**config.mk**
```make
export PLATFORM = ihp-sg13g2
export DESIGN_NAME = pwm_duty_meter
export DESIGN_NICKNAME = d
export VERILOG_FILES = /design/src/rtl/pwm_duty_meter.sv
export SDC_FILE = /design/constraint.sdc
export NUM_CORES = 1
export LEC_CHECK = 0
export BUFFER_PORTS_ARGS = -buffer_cell sg13g2_buf_1
export CAP_MARGIN = 20
export CORE_MARGIN = 20
export CORE_UTILIZATION = 35
export CTS_CLUSTER_DIAMETER = 80
export DETAILED_ROUTE_END_ITERATION = 10
export PLACE_DENSITY = 0.54
export SLEW_MARGIN = 10
export SYNTH_ARGS = -nofsm -noshare
export SYNTH_HDL_FRONTEND = slang
export SYNTH_SLANG_ARGS = --single-unit
```
**constraint.sdc**
```tcl
create_clock -name clk -period 5.2 [get_ports clk]
set_clock_uncertainty 0.1 [all_clocks]
set_input_delay 0.26 -clock clk [delete_from_list [all_inputs] [get_ports clk]]
set_output_delay 0.26 -clock clk [all_outputs]
set_load 0.1 [all_outputs]
```
**src/rtl/pwm_duty_meter.sv**
```systemverilog
// Measures high time and period of an asynchronous PWM input and derives a normalised duty
// value with a restoring divider. Also flags a stuck line and dropped captures.
module pwm_duty_meter #(
  parameter int unsigned CNT_W       = 16,
  parameter int unsigned DUTY_W      = 8,
  parameter int unsigned SYNC_STAGES = 2
) (
  input  logic              clk,
  input  logic              rst_n,
  input  logic              pwm_in,
  input  logic              clr,
  output logic [CNT_W-1:0]  meas_high,
  output logic [CNT_W-1:0]  meas_period,
  output logic [DUTY_W-1:0] duty,
  output logic              valid,
  output logic              stuck,
  output logic              stuck_level,
  output logic              overrun
);

  localparam int unsigned IterW = $clog2(DUTY_W);
  localparam logic [IterW-1:0] LastIter = IterW'(DUTY_W - 1);
  localparam logic [CNT_W-1:0] PerLimit = {{(CNT_W-1){1'b1}}, 1'b0};
  localparam logic [CNT_W-1:0] CntOne   = {{(CNT_W-1){1'b0}}, 1'b1};

  typedef enum logic [1:0] {StWait, StHigh, StLow} state_e;

  logic [SYNC_STAGES-1:0] sync_q;
  logic                   prev_q;
  logic [SYNC_STAGES:0]   warm_q;
  logic                   level, armed, rise, fall;

  // warm_q gates edge detection until the synchroniser and prev_q hold real samples, so a
  // line already high at reset release is not mistaken for a rising edge.
  always_ff @(posedge clk or negedge rst_n) begin
    if (!rst_n) begin
      sync_q <= '0;
      prev_q <= 1'b0;
      warm_q <= '0;
    end else begin
      sync_q <= {sync_q[SYNC_STAGES-2:0], pwm_in};
      prev_q <= sync_q[SYNC_STAGES-1];
      warm_q <= {warm_q[SYNC_STAGES-1:0], 1'b1};
    end
  end

  assign level = sync_q[SYNC_STAGES-1];
  assign armed = warm_q[SYNC_STAGES];
  assign rise  = armed & level & ~prev_q;
  assign fall  = armed & ~level & prev_q;

  state_e           state_q, state_d;
  logic [CNT_W-1:0] hi_q, hi_d, per_q, per_d;
  logic             capture, timeout;

  always_comb begin
    state_d = state_q;
    hi_d    = hi_q;
    per_d   = per_q;
    capture = 1'b0;
    timeout = 1'b0;
    unique case (state_q)
      StWait: begin
        if (rise) begin
          state_d = StHigh;
          hi_d    = CntOne;
          per_d   = CntOne;
        end
      end
      StHigh: begin
        per_d = per_q + 1'b1;
        if (level) hi_d = hi_q + 1'b1;
        if (per_q == PerLimit) begin
          timeout = 1'b1;
          state_d = StWait;
        end else if (fall) begin
          state_d = StLow;
        end
      end
      StLow: begin
        if (rise) begin
          capture = 1'b1;
          hi_d    = CntOne;
          per_d   = CntOne;
          state_d = StHigh;
        end else if (per_q == PerLimit) begin
          timeout = 1'b1;
          state_d = StWait;
        end else begin
          per_d = per_q + 1'b1;
        end
      end
      default: state_d = StWait;
    endcase
    if (clr) begin
      state_d = StWait;
      hi_d    = '0;
      per_d   = '0;
      capture = 1'b0;
      timeout = 1'b0;
    end
  end

  logic              busy_q, busy_d;
  logic [IterW-1:0]  cnt_q, cnt_d;
  logic [CNT_W:0]    rem_q, rem_d, shifted;
  logic [DUTY_W-1:0] quo_q, quo_d, quo_next;
  logic [CNT_W-1:0]  cap_hi_q, cap_hi_d, cap_per_q, cap_per_d;
  logic [CNT_W-1:0]  meas_high_q, meas_high_d, meas_period_q, meas_period_d;
  logic [DUTY_W-1:0] duty_q, duty_d;
  logic              valid_q, valid_d, stuck_q, stuck_d, lvl_q, lvl_d, ovr_q, ovr_d;
  logic              ge;

  // Remainder starts at hi < per, so each step yields one quotient bit of hi * 2^DUTY_W / per.
  assign shifted  = {rem_q[CNT_W-1:0], 1'b0};
  assign ge       = shifted >= {1'b0, cap_per_q};
  assign quo_next = {quo_q[DUTY_W-2:0], ge};

  always_comb begin
    busy_d        = busy_q;
    cnt_d         = cnt_q;
    rem_d         = rem_q;
    quo_d         = quo_q;
    cap_hi_d      = cap_hi_q;
    cap_per_d     = cap_per_q;
    meas_high_d   = meas_high_q;
    meas_period_d = meas_period_q;
    duty_d        = duty_q;
    valid_d       = 1'b0;
    stuck_d       = stuck_q;
    lvl_d         = lvl_q;
    ovr_d         = ovr_q;
    if (busy_q) begin
      rem_d = ge ? (shifted - {1'b0, cap_per_q}) : shifted;
      quo_d = quo_next;
      cnt_d = cnt_q + 1'b1;
      if (cnt_q == LastIter) begin
        busy_d        = 1'b0;
        valid_d       = 1'b1;
        meas_high_d   = cap_hi_q;
        meas_period_d = cap_per_q;
        duty_d        = quo_next;
        stuck_d       = 1'b0;
      end
    end
    if (capture) begin
      if (busy_q) begin
        ovr_d = 1'b1;
      end else begin
        busy_d    = 1'b1;
        cnt_d     = '0;
        rem_d     = {1'b0, hi_q};
        quo_d     = '0;
        cap_hi_d  = hi_q;
        cap_per_d = per_q;
      end
    end
    if (timeout) begin
      stuck_d = 1'b1;
      lvl_d   = level;
    end
    if (clr) begin
      busy_d        = 1'b0;
      valid_d       = 1'b0;
      meas_high_d   = '0;
      meas_period_d = '0;
      duty_d        = '0;
      stuck_d       = 1'b0;
      lvl_d         = 1'b0;
      ovr_d         = 1'b0;
    end
  end

  always_ff @(posedge clk or negedge rst_n) begin
    if (!rst_n) begin
      state_q       <= StWait;
      hi_q          <= '0;
      per_q         <= '0;
      busy_q        <= 1'b0;
      cnt_q         <= '0;
      rem_q         <= '0;
      quo_q         <= '0;
      cap_hi_q      <= '0;
      cap_per_q     <= '0;
      meas_high_q   <= '0;
      meas_period_q <= '0;
      duty_q        <= '0;
      valid_q       <= 1'b0;
      stuck_q       <= 1'b0;
      lvl_q         <= 1'b0;
      ovr_q         <= 1'b0;
    end else begin
      state_q       <= state_d;
      hi_q          <= hi_d;
      per_q         <= per_d;
      busy_q        <= busy_d;
      cnt_q         <= cnt_d;
      rem_q         <= rem_d;
      quo_q         <= quo_d;
      cap_hi_q      <= cap_hi_d;
      cap_per_q     <= cap_per_d;
      meas_high_q   <= meas_high_d;
      meas_period_q <= meas_period_d;
      duty_q        <= duty_d;
      valid_q       <= valid_d;
      stuck_q       <= stuck_d;
      lvl_q         <= lvl_d;
      ovr_q         <= ovr_d;
    end
  end

  assign meas_high   = meas_high_q;
  assign meas_period = meas_period_q;
  assign duty        = duty_q;
  assign valid       = valid_q;
  assign stuck       = stuck_q;
  assign stuck_level = lvl_q;
  assign overrun     = ovr_q;

endmodule

```
**ihp-sg13g2_excerpts/config.mk**
```make
# Excerpt of ihp-sg13g2/config.mk
# The design's config.mk overrides what is set with ?=.
export DONT_USE_CELLS += \
sg13g2_lgcp_1 \
sg13g2_sighold \
sg13g2_slgcp_1 \
sg13g2_dfrbp_2
export CORE_MARGIN ?= 17.5
export PLACE_DENSITY ?= 0.65
export MIN_ROUTING_LAYER    ?= Metal2
export MAX_ROUTING_LAYER    ?= Metal5
```
**ihp-sg13g2_excerpts/tech.lef**
```lef
# Excerpt of ihp-sg13g2/lef/sg13g2_tech.lef
LAYER Metal2
  TYPE ROUTING ;
  DIRECTION VERTICAL ;
  PITCH 0.48 ;
  WIDTH 0.20 ;
END Metal2
LAYER Metal3
  TYPE ROUTING ;
  DIRECTION HORIZONTAL ;
  PITCH 0.42 ;
  WIDTH 0.20 ;
END Metal3
LAYER Metal4
  TYPE ROUTING ;
  DIRECTION VERTICAL ;
  PITCH 0.48 ;
  WIDTH 0.20 ;
END Metal4
LAYER Metal5
  TYPE ROUTING ;
  DIRECTION HORIZONTAL ;
  PITCH 0.42 ;
  WIDTH 0.20 ;
END Metal5
# Excerpt of ihp-sg13g2/lef/sg13g2_stdcell.lef
SITE CoreSite
  CLASS CORE ;
  SIZE 0.48 BY 3.78 ;
END CoreSite
```
**ihp-sg13g2_excerpts/setRC.tcl**
```tcl
# Excerpt of ihp-sg13g2/setRC.tcl
# kohm/um and pF/um, for estimates until the routed wires are extracted.
set_layer_rc -layer Metal2 -resistance 2.53519E-03 -capacitance 1.69121E-04
set_layer_rc -layer Metal3 -resistance 1.54329E-03 -capacitance 1.82832E-04
set_layer_rc -layer Metal4 -resistance 6.31424E-04 -capacitance 1.66454E-04
set_layer_rc -layer Metal5 -resistance 6.84051E-04 -capacitance 8.57431E-05
set_wire_rc -signal -resistance 2.07259E-03 -capacitance 1.73072E-04
set_wire_rc -clock -resistance 2.48603E-03 -capacitance 1.44812E-04
```
**ihp-sg13g2_excerpts/cells.lib**
```liberty
/* Excerpt of the cell library that the flow read, with its values unchanged. It holds, for a
   selection of cell families, the type with the most total area after synthesis (run 1). Some cells
   of the worst setup path after layout (run 1) are included. Some of that path's arcs have their
   delay table, in full. The other tables are samples, cut to their first index points. Other cells,
   attributes and tables are omitted. */
/* ihp-sg13g2/lib/sg13g2_stdcell_typ_1p20V_25C.lib */
library (sg13g2_stdcell_typ_1p20V_25C) {
  delay_model : table_lookup;
  capacitive_load_unit (1,pf);
  leakage_power_unit : "1pW";
  time_unit : "1ns";
  voltage_unit : "1V";
  input_threshold_pct_fall : 50;
  input_threshold_pct_rise : 50;
  nom_temperature : 25;
  nom_voltage : 1.2;
  output_threshold_pct_fall : 50;
  output_threshold_pct_rise : 50;
  slew_lower_threshold_pct_fall : 20;
  slew_lower_threshold_pct_rise : 20;
  slew_upper_threshold_pct_fall : 80;
  slew_upper_threshold_pct_rise : 80;
  operating_conditions (sg13g2_stdcell_typ_1p20V_25C) {
    process : 1;
    temperature : 25;
    voltage : 1.2;
  }
  power_lut_template (POWER_7x7ds1) {
    variable_1 : input_transition_time;
    variable_2 : total_output_net_capacitance;
  }
  lu_table_template (TIMING_DELAY_7x7ds1) {
    variable_1 : input_net_transition;
    variable_2 : total_output_net_capacitance;
  }
  power_lut_template (passive_POWER_7x1ds1) {
    variable_1 : input_transition_time;
  }
  cell (sg13g2_a21oi_1) {
    area : 9.072;
    cell_leakage_power : 114.477;
    pin (Y) {
      direction : "output";
      function : "!((A1*A2)+B1)";
    }
    pin (A1) {
      direction : "input";
      capacitance : 0.00301392;
    }
    pin (A2) {
      direction : "input";
      capacitance : 0.00304949;
    }
    pin (B1) {
      direction : "input";
      capacitance : 0.00287829;
    }
  }
  cell (sg13g2_buf_1) {
    area : 7.2576;
    pin (X) {
      direction : "output";
      function : "A";
      timing () {
        related_pin : "A";
        timing_sense : positive_unate;
        timing_type : combinational;
        cell_fall (TIMING_DELAY_7x7ds1) {
          index_1 ("0.0186, 0.0966, 0.174, 0.3294, 0.6408, 1.263, 2.5074");
          index_2 ("0.001, 0.0234, 0.039, 0.0648, 0.108, 0.18, 0.3");
          values ( \
            "0.0526983, 0.107891, 0.142774, 0.200168, 0.296146, 0.455843, 0.722237", \
            "0.0854813, 0.142136, 0.177085, 0.234525, 0.330515, 0.491617, 0.756459", \
            "0.105421, 0.163464, 0.198522, 0.256115, 0.352066, 0.511884, 0.778005", \
            "0.132725, 0.194589, 0.229552, 0.287209, 0.383192, 0.54323, 0.809102", \
            "0.16867, 0.237272, 0.27227, 0.32979, 0.425438, 0.585066, 0.851331", \
            "0.212305, 0.292907, 0.329177, 0.387075, 0.482603, 0.641712, 0.908017", \
            "0.262584, 0.362418, 0.402889, 0.463657, 0.559591, 0.719389, 0.985341" \
          );
        }
      }
    }
    pin (A) {
      direction : "input";
      capacitance : 0.00226339;
    }
  }
  cell (sg13g2_dfrbpq_1) {
    area : 48.9888;
    cell_leakage_power : 510.516;
    pin (Q) {
      direction : "output";
      function : "IQ";
    }
    pin (CLK) {
      direction : "input";
      capacitance : 0.00276968;
      internal_power () {
        rise_power (passive_POWER_7x1ds1) {
          index_1 ("0.0186, 0.0966, 0.174");
          values ( \
            "0.0110468, 0.0106605, 0.0106869" \
          );
        }
      }
    }
    pin (D) {
      direction : "input";
      capacitance : 0.00141962;
    }
    pin (RESET_B) {
      direction : "input";
      capacitance : 0.00508666;
    }
    ff (IQ,IQN) {
      clear : "RESET_B'";
      clocked_on : "CLK";
      next_state : "D";
    }
  }
  cell (sg13g2_mux2_1) {
    area : 18.144;
    cell_leakage_power : 246.339;
    pin (X) {
      direction : "output";
      function : "(!S*A0)+(S*A1)";
    }
    pin (A0) {
      direction : "input";
      capacitance : 0.00278055;
    }
    pin (A1) {
      direction : "input";
      capacitance : 0.00288461;
    }
    pin (S) {
      direction : "input";
      capacitance : 0.00505031;
    }
  }
  cell (sg13g2_nand2_1) {
    area : 7.2576;
    cell_leakage_power : 81.2456;
    pin (Y) {
      direction : "output";
      function : "!(A*B)";
      internal_power () {
        related_pin : "B";
        rise_power (POWER_7x7ds1) {
          index_1 ("0.0186, 0.0966");
          index_2 ("0.001, 0.0234, 0.039");
          values ( \
            "0.00191815, 0.00206323, 0.00203896", \
            "0.00176814, 0.00192937, 0.00193448" \
          );
        }
      }
    }
    pin (A) {
      direction : "input";
      capacitance : 0.00288593;
    }
    pin (B) {
      direction : "input";
      capacitance : 0.00297812;
    }
  }
  cell (sg13g2_nor2_1) {
    area : 7.2576;
    cell_leakage_power : 82.9235;
    pin (Y) {
      direction : "output";
      function : "!(A+B)";
    }
    pin (A) {
      direction : "input";
      capacitance : 0.00304068;
    }
    pin (B) {
      direction : "input";
      capacitance : 0.00291906;
    }
  }
  cell (sg13g2_nor3_1) {
    area : 9.072;
    pin (Y) {
      direction : "output";
      function : "!(A+B+C)";
      timing () {
        related_pin : "A";
        timing_sense : negative_unate;
        timing_type : combinational;
        cell_fall (TIMING_DELAY_7x7ds1) {
          index_1 ("0.0186, 0.0966, 0.174, 0.3294, 0.6408, 1.263, 2.5074");
          index_2 ("0.001, 0.0234, 0.039, 0.0648, 0.108, 0.18, 0.3");
          values ( \
            "0.0278029, 0.0786997, 0.112268, 0.167292, 0.258999, 0.411497, 0.665395", \
            "0.0590057, 0.125673, 0.161481, 0.217407, 0.309087, 0.461483, 0.715203", \
            "0.0774816, 0.161785, 0.203353, 0.263944, 0.358093, 0.510699, 0.764345", \
            "0.102843, 0.216692, 0.26917, 0.342482, 0.448096, 0.60715, 0.861856", \
            "0.136892, 0.296937, 0.368279, 0.46441, 0.595926, 0.780998, 1.05418", \
            "0.17963, 0.408639, 0.510187, 0.642554, 0.821055, 1.05737, 1.38524", \
            "0.229591, 0.550907, 0.699447, 0.892119, 1.14014, 1.46802, 1.89721" \
          );
        }
      }
    }
    pin (A) {
      direction : "input";
      capacitance : 0.00301098;
    }
    pin (B) {
      direction : "input";
      capacitance : 0.00302226;
    }
    pin (C) {
      direction : "input";
      capacitance : 0.00289876;
    }
  }
}
```
* Yosys cells after proc, flatten, opt, wreduce, memory -nomap -nowiden
Index checks and enable logic that the tools add are counted.
** Storage, ports and cells
- Logic and storage cells :: 116
- Register bits :: 145
- Output and inout bits :: 44
** Cells by class
- Reductions and logical operators :: 17
- Muxes and demuxes :: 58
- Add/subtract/negate cells :: 4
- Order comparisons :: 1
- Bitwise operators :: 7
- Eq/ne operators :: 10
** Operators with widths (count)
- $mux 16 :: 12
- $mux 17 :: 4
- $mux 8 :: 6
- $pmux 16 s3 :: 1
- $add 16x1->16 const B :: 2
- $pmux 16 s2 :: 1
- $mux 1 :: 23
- $ge 17x16->1 :: 1
- $sub 17x16->17 :: 1
- $eq 16x16->1 const B :: 1
- $mux 2 :: 6
- $ne 4x4->1 const B :: 3
- $mux 3 :: 3
- $reduce_and 3->1 :: 3
- $reduce_bool 3->1 :: 3
- $reduce_and 2->1 :: 4
- $reduce_bool 2->1 :: 4
- $ne 3x3->1 const B :: 2
- $pmux 2 s3 :: 1
- $and 1x1->1 :: 4
- $reduce_bool 4->1 :: 1
- $add 3x1->3 const B :: 1
- $eq 3x3->1 const B :: 1
- $ne 3x1->1 const B :: 1
- 6 further kinds :: 8

* Depth between registers and ports, before layout
Gate-level depths: netlist (run 1).
- Word-level depth :: 7
- Gate-level depth with buffers :: 12

* Worst setup path after synthesis (run 1)
Ideal clock, no wire load.
- Kind :: flip-flop to flip-flop
- Start point :: register rem_q[1]
- End point :: register rem_q[10]
- Period minus slack after synthesis :: 1763 ps
- Arrival time :: 1525 ps
- Buffers on the path :: 3
- Setup time :: 138 ps
- Stages on the path, launching flop included :: 13
- Setup slack :: 3437 ps
- Path through :: dfrbpq_1 buf_8 nor2b_1 a21o_1 a221oi_1 or4_1 buf_4 a21oi_2 nor4_2 buf_8 nor4_1 mux2_1 a221oi_1
** Between the ends
- Cells in the longest elaborated chain, start to end :: 5
** RTL lines
- start: declaration :: line 106 : logic [CNT_W:0] rem_q, rem_d, shifted;
- start signal: assignment :: line 198 : rem_q <= rem_d;
- $sub 17x16->17 or $ge 17x16->1 (tied branches) :: line 134, 116
- $mux 17 * :: line 134 : rem_d = ge ? (shifted - {1'b0, cap_per_q}) : shifted;
- $mux 17 * :: line 133 : if (busy_q) begin
- $mux 17 :: line 147 : if (busy_q) begin
- $mux 17 * :: line 146 : if (capture) begin
- net rem_d[10] :: line 106
Mark *: on every way through the listed nets, which the timed path passes. The rest lies on a longest branch.
A chain may end at the register's enable or synchronous reset.

* Worst setup path in the final report (run 1)
- Start point :: register cap_per_q[4]
- End point :: register rem_q[11]
** Between the ends
- Cells in the longest elaborated chain, start to end :: 5
** RTL lines
- start: declaration :: line 108 : logic [CNT_W-1:0] cap_hi_q, cap_hi_d, cap_per_q, cap_per_d;
- start signal: assignment :: line 201 : cap_per_q <= cap_per_d;
- $sub 17x16->17 or $ge 17x16->1 (tied branches) :: line 134, 116
- $mux 17 * :: line 134
- $mux 17 * :: line 133
- $mux 17 :: line 147
- $mux 17 * :: line 146
- net rem_d[11] :: line 106
Marked as above.

* The excerpt's cells in the synthesized netlist (run 1)
** Instances and area
- dfrbpq_1 :: count 143, area of all instances 7005.4 um^2
- nand2_1 :: count 143, area of all instances 1037.8 um^2
- mux2_1 :: count 33, area of all instances 598.8 um^2
- a21oi_1 :: count 64, area of all instances 580.6 um^2
- nor2_1 :: count 67, area of all instances 486.3 um^2
- buf_1 :: count 51, area of all instances 370.1 um^2
- nor3_1 :: count 19, area of all instances 172.4 um^2
- other types (30) :: count 292, area of all instances 3262.1 um^2
- total :: count 812, area of all instances 13513.4 um^2

* Slew, load and delay along the final worst setup path (run 1)
With extracted wires. A load is pins plus wire; the timer also models wire resistance, so a delay can differ from the table's value at that load.
** Launch
- Kind :: flip-flop to flip-flop
- Launch clock arrival :: 0.3687 ns
** Arcs
- dfrbpq_1 :: arc CLK->Q, edges rise->rise, input wire delay 0.0000 ns, slew at the input 0.0243 ns, fanout 7, load capacitance 0.0325 pF, arc delay 0.2493 ns
- nor2b_2 :: arc B_N->Y, edges rise->rise, input wire delay 0.0004 ns, slew at the input 0.1371 ns, fanout 3, load capacitance 0.0153 pF, arc delay 0.1720 ns
- nor3_1 :: arc A->Y, edges rise->fall, input wire delay 0.0001 ns, slew at the input 0.0873 ns, fanout 2, load capacitance 0.0083 pF, arc delay 0.0764 ns
- a221oi_1 :: arc A1->Y, edges fall->rise, input wire delay 0.0000 ns, slew at the input 0.0511 ns, fanout 2, load capacitance 0.0122 pF, arc delay 0.2195 ns
- or4_1 :: arc A->X, edges rise->rise, input wire delay 0.0002 ns, slew at the input 0.2128 ns, fanout 5, load capacitance 0.0255 pF, arc delay 0.2283 ns
- a21oi_2 :: arc A1->Y, edges rise->fall, input wire delay 0.0006 ns, slew at the input 0.1122 ns, fanout 6, load capacitance 0.0285 pF, arc delay 0.1365 ns
- nor4_2 :: arc B->Y, edges fall->rise, input wire delay 0.0004 ns, slew at the input 0.1094 ns, fanout 6, load capacitance 0.0372 pF, arc delay 0.3530 ns
- buf_1 :: arc A->X, edges rise->rise, input wire delay 0.0001 ns, slew at the input 0.3591 ns, fanout 6, load capacitance 0.0550 pF, arc delay 0.2939 ns
- nor2_2 :: arc A->Y, edges rise->fall, input wire delay 0.0005 ns, slew at the input 0.2292 ns, fanout 3, load capacitance 0.0107 pF, arc delay 0.0978 ns
- buf_1 :: arc A->X, edges fall->fall, input wire delay 0.0001 ns, slew at the input 0.0637 ns, fanout 7, load capacitance 0.0328 pF, arc delay 0.1480 ns
- and4_1 :: arc C->X, edges fall->fall, input wire delay 0.0011 ns, slew at the input 0.1072 ns, fanout 1, load capacitance 0.0070 pF, arc delay 0.1314 ns
- nor4_2 :: arc C->Y, edges fall->rise, input wire delay 0.0001 ns, slew at the input 0.0355 ns, fanout 1, load capacitance 0.0020 pF, arc delay 0.1023 ns
** At the end point
- Arrival time :: 2.5809 ns
- Data required time :: 5.3375 ns
- Setup slack :: 2.7566 ns

==> out/qor.yml, run 1 <==
setup_path:
  crit_path_start_kind: "flop"
  path_cells: "nor2b_2 > nor3_1 > a221oi_1 > or4_1 > a21oi_2 > nor4_2 > buf_1 > nor2_2 > buf_1 > and4_1 > nor4_2"
  cpPeakStageDelay_ns: 0.35
  cp.arrival_ns: 2.58
  endpoint_kind: "flop"
  path_class: "flop to flop"
  worstPathMaxFanout: 7
  crit_required_ns: 5.34
  slowest_stage: "nor4_2"
power:
  peakVddDrop_mv: 3.182
  powerDensity_mw_per_mm2: 215.3
  total_leakage_power_nw: 1484
  total_power_mw: 3.307
route:
  wirelength_mm: 25.61
  first_pass_iters: 4
  drc_errors: 0
  vias: 5692
  drtIter0Drc: 239
  via_per_inst: 6.154
  wl_per_cell_um: 27.69
  ant_nets: 0
synth:
  ys_seq_area_share_pct: 51.84
  ys_warn_count: 1
  synth_flop_cell: "dfrbpq_1"
  ys_seq_elements: 143
  synth.top_cells.by_area: "dfrbpq_1 52%, nand2_1 7.7%, mux2_1 4.4%, a21oi_1 4.3%, nor2_1 3.6%"
  postSynthCellCount: 812
  syn_nets: 816
  synthDominantCellAreaShare_pct: 51.84
  yosysUniqueCellTypes: 37
  synth_area_mm2: 0.01351
  yosys.area.top_type: "dfrbpq_1"
  synthTopCellsByCount: "143 x dfrbpq_1, 143 x nand2_1, 67 x nor2_1"
  synth.avg_cell_area_um2: 16.64
timing:
  hold_violations: 0
  rsz0062_at_grt: "false"
  fin_tns_setup_ns: 0
  slew_headroom_pct: 73.49
  drv_slew: 0
  fin_crit_sh_pct: 46.99
  fmax_mhz: 409.3
  worstMarginPinSlew_ns: 0.6646
  final.min_clock_period_ns: 2.443
  drv_fanout: 1
  setup_viol: 0
floorplan:
  initial_utilization_pct: 35.71
  ios: 48
  rows: 51
  tapCellCount: 0
  die_area_mm2: 0.05593
  die_h_um: 236.5
  die_width_um: 236.5
  core_mm2: 0.03785
clock_tree:
  cts_tree: "built"
  cts-hold-fix-buffers: 1
  cts_root_buf: "buf_8"
  clkSlewWorstSetupHoldPaths_ns: 0.02
  cts_setup_buffers: 0
  cts.sinks: 143
  cts.path.max_buffers: 3
  postCtsResizedCells: 0
  htree_num_levels: 5
  clk_latency_ns: 0.37
  numCtsBuffers: 49
run:
  drv_cap: 0
global_route:
  grt_use_total_pct: 6.280
  grt_overflow: 0
  grt_max_degree: 17
  grt_pass1_vias: 6046
  grt_pass1_wl_mm: 40.37
  antenna_found_initial: 0
layout:
  seq_area_mm2: 0.007005
  finalNonFillerCells: 925
  fin_nets: 916
  drive_gt1_share_pct: 7.243
  antenna_cells: 0
  multi_input_area_mm2: 0.005792
  fillCellCount: 2348
  area_growth_pct: 13.67
  utilization_pct: 40.59
placed_design:
  io_buffers: 47
  place.gp.congestion: 0.4749
  dpl.cell_count: 860
  dpl.hpwl_mm: 19.54
status:
  violations: "fanout limit"
  outcome: "finished, violations left"
worst_hold_path:
  hp-class: "input port to flop"
-- stage by stage --
stage	hold slack [ns]	worst slack, ns	instance area (um2)
after global placement	0.08444	2.798	13760
after detailed placement	0.08576	2.755	13760
after global routing	0.03439	2.565	15360
final	0.03253	2.757	15360
after floorplan	0.08358	3.437	13510
after CTS	0.006713	2.717	15360
-- path summary, 6_finish.rpt --
check / startpoint / endpoint / slack, ns / depth (start not counted)
setup reg to reg: cap_per_q[4] / rem_q[11] / 2.76 / 11
min in group asynchronous: rst_n / meas_high[13] / 0.11 / 1
setup / recovery: cap_per_q[4] / rem_q[11] / 2.76 / 11
hold / removal: clr / duty[2] / 0.03 / 2
max in group asynchronous: rst_n / quo_q[3] / 3.66 / 6
hold reg to reg: warm_q[0] / warm_q[1] / 0.09 / 0
-- cells in the final DEF, fill, tap and decap left out, drive strengths merged, types with 2 or more instances in the layout --
| cell | Yosys | final |
|---|---|---|
| dfrbpq | 143 | 143 |
| nand3 | 22 | 22 |
| xnor2 | 30 | 30 |
| nand3b | 2 | 2 |
| buf | 67 | 164 |
| or4 | 4 | 4 |
| and3 | 4 | 4 |
| nand4 | 12 | 12 |
| nor2b | 18 | 18 |
| nor3 | 27 | 27 |
| o21ai | 52 | 52 |
| a22oi | 6 | 6 |
| and4 | 9 | 9 |
| a21o | 5 | 5 |
| nor4 | 10 | 10 |
| xor2 | 24 | 24 |
| and2 | 9 | 9 |
| a21oi | 66 | 66 |
| nor2 | 68 | 68 |
| mux2 | 33 | 33 |
| or3 | 2 | 2 |
| or2 | 2 | 2 |
| a221oi | 7 | 7 |
| nand2 | 144 | 144 |
| inv | 22 | 37 |
| nand2b | 23 | 23 |
-- critical path, delay by kind of cell (launching register included) --
family | cells | cell delay (ns)
AOI/OAI and AO/OA | 2 | 0.36
buffers and inverters | 2 | 0.44
DFF | 1 | 0.25
and+or+nand+nor | 7 | 1.16
-- routing by layer --
metal / vias up / wire [um] / GRT usage (%)
Metal5: - / 5 / 0
Metal4: 4 / 395 / 0
Metal2: 2579 / 13390 / 15.07
Metal1: 3048 / - / -
Metal3: 61 / 11820 / 10.50
-- where the power goes --
group / total [mW] / switching, mW / internal (mW)
clock network: 1.32 / 0.399 / 0.920
logic: 0.367 / 0.213 / 0.154
registers: 1.62 / 0.0542 / 1.57
total: 3.31 / 0.666 / 2.64
-- cell families (layout without fill, tap and decap cells) --
kind of cell	Yosys count	after routing	synth area share (%)
AOI/OAI and AO/OA	136	136	9.706
xor gates and xnor gates	54	54	5.800
buffers and inverters	89	202	5.250
DFF	143	143	51.84
muxes	33	33	4.431
other	1	1	0.05371
and+or+nand+nor	356	356	22.92
-- registers in the layout, summed over array words and instances (netlist names) --
register	cells
cap_hi_q	16
cap_per_q	16
stuck	1
meas_period	16
warm_q	3
sync_q	2
meas_high	16
state_q	2
busy_q	1
per_q	16
valid	1
hi_q	16
prev_q	1
overrun	1
stuck_level	1
cnt_q	3
duty	8
quo_q	7
rem_q	16
-- final cells by class --
type	instances	area share, %
flip-flops and latches	143	45.61
inverters	22	0.7796
tie cells	1	0.04725
clock buffers	49	9.792
multi-input cells	579	37.70
clock inverters	15	0.5315
repair buffers	116	5.540
No activity file was read; power rests on OpenSTA's default activity.
==> run 2: changes to the inputs <==
==> constraint.sdc (replaced) <==
create_clock -name clk -period 2.4 [get_ports clk]
set_clock_uncertainty 0.1 [all_clocks]
set_input_delay 0.12 -clock clk [delete_from_list [all_inputs] [get_ports clk]]
set_output_delay 0.12 -clock clk [all_outputs]
set_load 0.1 [all_outputs]
==> out/qor.yml, run 2 (synthesis results as in run 1) <==
status:
  outcome: "finished, violations left"
  violations: "fanout limit"
power:
  powerDensity_mw_per_mm2: 463.2
  peakVddDrop_mv: 6.660
  total_power_mw: 7.178
  total_leakage_power_nw: 1473
clock_tree:
  cts_tree: "built"
  numCtsBuffers: 49
  clkSlewWorstSetupHoldPaths_ns: 0.03
  cts.path.max_buffers: 3
  cts_root_buf: "buf_8"
  cts_setup_buffers: 0
  cts.sinks: 143
  htree_num_levels: 5
  postCtsResizedCells: 0
  clk_latency_ns: 0.38
setup_path:
  worst_r2r_path_depth: 10
  critical_path_cell_count: 10
  critical_path.top_delay_family: "simple AND/OR/NAND/NOR gates"
  cpPeakStageDelay_ns: 0.25
  cp.arrival_ns: 2.22
  crit_path_start_kind: "flop"
  cp_num_buf_inv: 1
  crit_required_ns: 2.53
  path_class: "flop to flop"
  slowest_stage: "dfrbpq_1"
  endpoint_kind: "flop"
  path_cells: "nor2b_2 > nor3_1 > a221oi_1 > or4_1 > a21oi_2 > nor4_2 > buf_1 > nor3_2 > xnor2_1 > o21ai_1"
  worstPathMaxFanout: 7
timing:
  fin_crit_sh_pct: 87.18
  final.min_clock_period_ns: 2.092
  setup_viol: 0
  timing.hold.ws_ns: 0.08838
  worstMarginPinSlew_ns: 0.7731
  drv_slew: 0
  fin_tns_setup_ns: 0
  rsz0062_at_grt: "false"
  fmax_mhz: 477.9
  hold_violations: 0
  drv_fanout: 1
  slew_headroom_pct: 69.17
route:
  drc_errors: 0
  wl_per_cell_um: 27.37
  vias: 5767
  first_pass_iters: 4
  wirelength_mm: 25.60
  drtIter0Drc: 237
  ant_nets: 0
  via_per_inst: 6.168
floorplan:
  core_mm2: 0.03785
  initial_utilization_pct: 35.71
  die_width_um: 236.5
  ios: 48
  tapCellCount: 0
  rows: 51
  die_h_um: 236.5
  die_area_mm2: 0.05593
layout:
  antenna_cells: 0
  multi_input_area_mm2: 0.005792
  drive_gt1_share_pct: 8.128
  final_cell_mix: "143 x nand2_1, 143 x dfrbpq_1, 114 x buf_1"
  fin_nets: 926
  final_area_mm2: 0.01550
  fillCellCount: 2351
  utilization_pct: 40.95
  seq_area_mm2: 0.007005
  area_growth_pct: 14.68
placed_design:
  dpl.hpwl_mm: 19.26
  place_area_mm2: 0.01386
  place.gp.congestion: 0.4696
  io_buffers: 47
global_route:
  antenna_found_initial: 0
  grt_max_degree: 17
  grt_pass1_vias: 6079
  grt_use_total_pct: 6.240
  grt_pass1_wl_mm: 40.53
  grt_overflow: 0
run:
  drv_cap: 0
worst_hold_path:
  hold_depth: 0
  hp-class: "flop to flop"
run 2: per-layer routing:
metal | global-route usage [%] | wire [um] | vias to the layer above
Metal5 | 0 | 0 | -
Metal4 | 0.007846 | 571 | 0
Metal3 | 10.55 | 11840 | 67
Metal2 | 14.82 | 13190 | 2633
Metal1 | - | - | 3067
run 2: report_power, final:
part	total [mW]	internal [mW]	switching, mW
Clock	2.86	1.99	0.870
Combinational	0.804	0.341	0.463
Sequential	3.51	3.39	0.118
Total	7.18	5.73	1.45
run 2: through the flow:
stage                     worst slack, ns  instances
after floorplan                    0.6371        812
after global placement             0.4290        868
after detailed placement           0.3395        868
after CTS                          0.3267        935
after global routing              0.07418        935
final                              0.3077        935
run 2: final timing paths:
check                                   to    startpoint  slack [ns]
hold reg to reg                  warm_q[2]     warm_q[1]        0.09
hold / removal                   warm_q[2]     warm_q[1]        0.09
setup / recovery                  rem_q[2]  cap_per_q[4]        0.31
setup reg to reg                  rem_q[2]  cap_per_q[4]        0.31
max in group asynchronous  meas_period[10]         rst_n        1.16
min in group asynchronous      cap_hi_q[9]         rst_n        0.32
run 2: what timing repair did:
item                                    CTS  global route
hold endpoints to repair                  7             0
hold buffers                              3             0
endpoints found under the setup margin    0             0
run 2: layout make-up:
cell class / count / area share (%)
clock inverter: 15 / 0.5269
multi-input combinational: 579 / 37.37
inverter: 22 / 0.7727
timing repair buffer: 126 / 6.369
sequential: 143 / 45.21
tie: 1 / 0.04683
clock buffer: 49 / 9.706
==> run 3: changes to the inputs <==
--- a/config.mk
+++ b/config.mk
@@ -8,10 +8,10 @@
 export BUFFER_PORTS_ARGS = -buffer_cell sg13g2_buf_1
 export CAP_MARGIN = 20
 export CORE_MARGIN = 20
-export CORE_UTILIZATION = 35
+export CORE_UTILIZATION = 60
 export CTS_CLUSTER_DIAMETER = 80
 export DETAILED_ROUTE_END_ITERATION = 10
-export PLACE_DENSITY = 0.54
+export PLACE_DENSITY = 0.84
 export SLEW_MARGIN = 10
 export SYNTH_ARGS = -nofsm -noshare
 export SYNTH_HDL_FRONTEND = slang
==> out/qor.yml, run 3 (synthesis results as in run 1) <==
status:
  outcome: "finished, violations left"
  violations: "fanout limit"
timing:
  drv_fanout: 1
  worstMarginPinSlew_ns: 0.7897
  fin_tns_setup_ns: 0
  setup_slack_ns: 0.3487
  drv_slew: 0
  fmax_mhz: 487.5
  final.min_clock_period_ns: 2.051
  fin_crit_sh_pct: 85.47
  setup_viol: 0
  rsz0062_at_grt: "false"
  timing.hold.ws_ns: 0.04179
  hold_violations: 0
  slew_headroom_pct: 68.50
worst_hold_path:
  hp-class: "input port to asynchronous set/reset pin"
layout:
  antenna_cells: 0
  area_growth_pct: 14.58
  utilization_pct: 71.98
  final_cell_mix: "143 x nand2_1, 143 x dfrbpq_1, 117 x buf_1"
  fillCellCount: 929
  fin_nets: 927
  drive_gt1_share_pct: 8.013
placed_design:
  dpl.hpwl_mm: 18.59
  place.gp.congestion: 0.4861
  pre_cts_ws_ns: 0.3933
  io_buffers: 47
route:
  vias: 6166
  via_per_inst: 6.588
  wl_metal4_mm: 1.307
  wl_metal3_mm: 10.61
  wirelength_mm: 25.28
  wl_per_cell_um: 27.00
  drc_errors: 0
  first_pass_iters: 5
  wirelength_metal2_mm: 13.34
  drtIter0Drc: 425
  ant_nets: 0
floorplan:
  die_area_mm2: 0.03613
  ios: 48
  die_h_um: 190.1
  initial_utilization_pct: 62.82
  rows: 38
  tapCellCount: 0
  die_width_um: 190.1
  core_mm2: 0.02151
setup_path:
  endpoint_kind: "flop"
  path_class: "flop to flop"
  rrSetupSlack_ns: 0.35
  worstPathMaxFanout: 6
  crit_path_start_kind: "flop"
  crit_required_ns: 2.53
  cp.arrival_ns: 2.18
global_route:
  grt_pass1_vias: 6015
  antenna_found_initial: 0
  grt_pass1_wl_mm: 40.09
  grt_overflow: 0
  grt_max_degree: 17
  grt_use_total_pct: 9.514
clock_tree:
  cts_root_buf: "buf_8"
  clk_latency_ns: 0.37
  clkSlewWorstSetupHoldPaths_ns: 0.03
  cts_tree: "built"
  htree_num_levels: 5
  numCtsBuffers: 49
  cts.sinks: 143
  cts.path.max_buffers: 3
power:
  peakVddDrop_mv: 8.665
  powerDensity_mw_per_mm2: 464.0
  total_leakage_power_nw: 483.0
run:
  drv_cap: 0
## run 3: cell types whose count changed in the layout (fill, tap and decap cells not counted), sizes merged
cell / previous run / this run
buf: 172 / 174
dlygate4sd3: 3 / 2
## run 3: what timing repair did
action,CTS,global route
hold buffers,2,0
hold endpoints to repair,6,0
setup buffers,0,0
gates resized for setup,0,0
## run 3: per-stage QoR
step	std cells	instance area (um2)	total power, mW
2_1_floorplan	812	13510	4.168
3_3_place_gp	870	13870	4.282
3_5_place_dp	870	13870	4.323
4_1_cts	936	15480	7.183
5_1_grt	936	15480	7.404
6_report	936	15480	7.185
## run 3: worst paths after layout
kind	start	to	cells after the start
max reg2reg	cap_per_q[1]	rem_q[5]	10
max in group asynchronous	rst_n	cap_hi_q[8]	5
min in group clk	warm_q[1]	warm_q[2]	0
min reg2reg	warm_q[1]	warm_q[2]	0
min	rst_n	sync_q[0]	1
max	cap_per_q[1]	rem_q[5]	10
## run 3: metal layers
metal   part of all wire (%)  up-vias  track usage [%]
Metal3                    42      228            14.17
Metal2                    53     2858            24.83
Metal5                 0.067        -                0
Metal4                   5.2        4           0.3338
Metal1                     -     3076                -
## run 3: layout make-up
cell class	count	area, um2	share of cell area [%]
repair buffers	127	974.3	6.292
multi-input cells	579	5792	37.40
inverters	22	119.8	0.7734
clock buffers	49	1504	9.714
clock inverters	15	81.65	0.5273
flip-flops and latches	143	7005	45.24
tie cells	1	7.258	0.04687
## run 3: where the power goes
| part | switching [mW] | internal, mW |
|---|---|---|
| registers | 0.121 | 3.39 |
| logic | 0.473 | 0.338 |
| clock network | 0.867 | 1.99 |
## run 3: critical path, cell delays in order, from the launching register on
cell and delay [ns]:
dfrbpq_1 0.23, inv_1 0.12, a21o_1 0.15, a221oi_1 0.21
or4_1 0.22, a21oi_2 0.14, nor4_2 0.22, buf_1 0.23
nor3_2 0.09, xnor2_1 0.10, o21ai_1 0.11
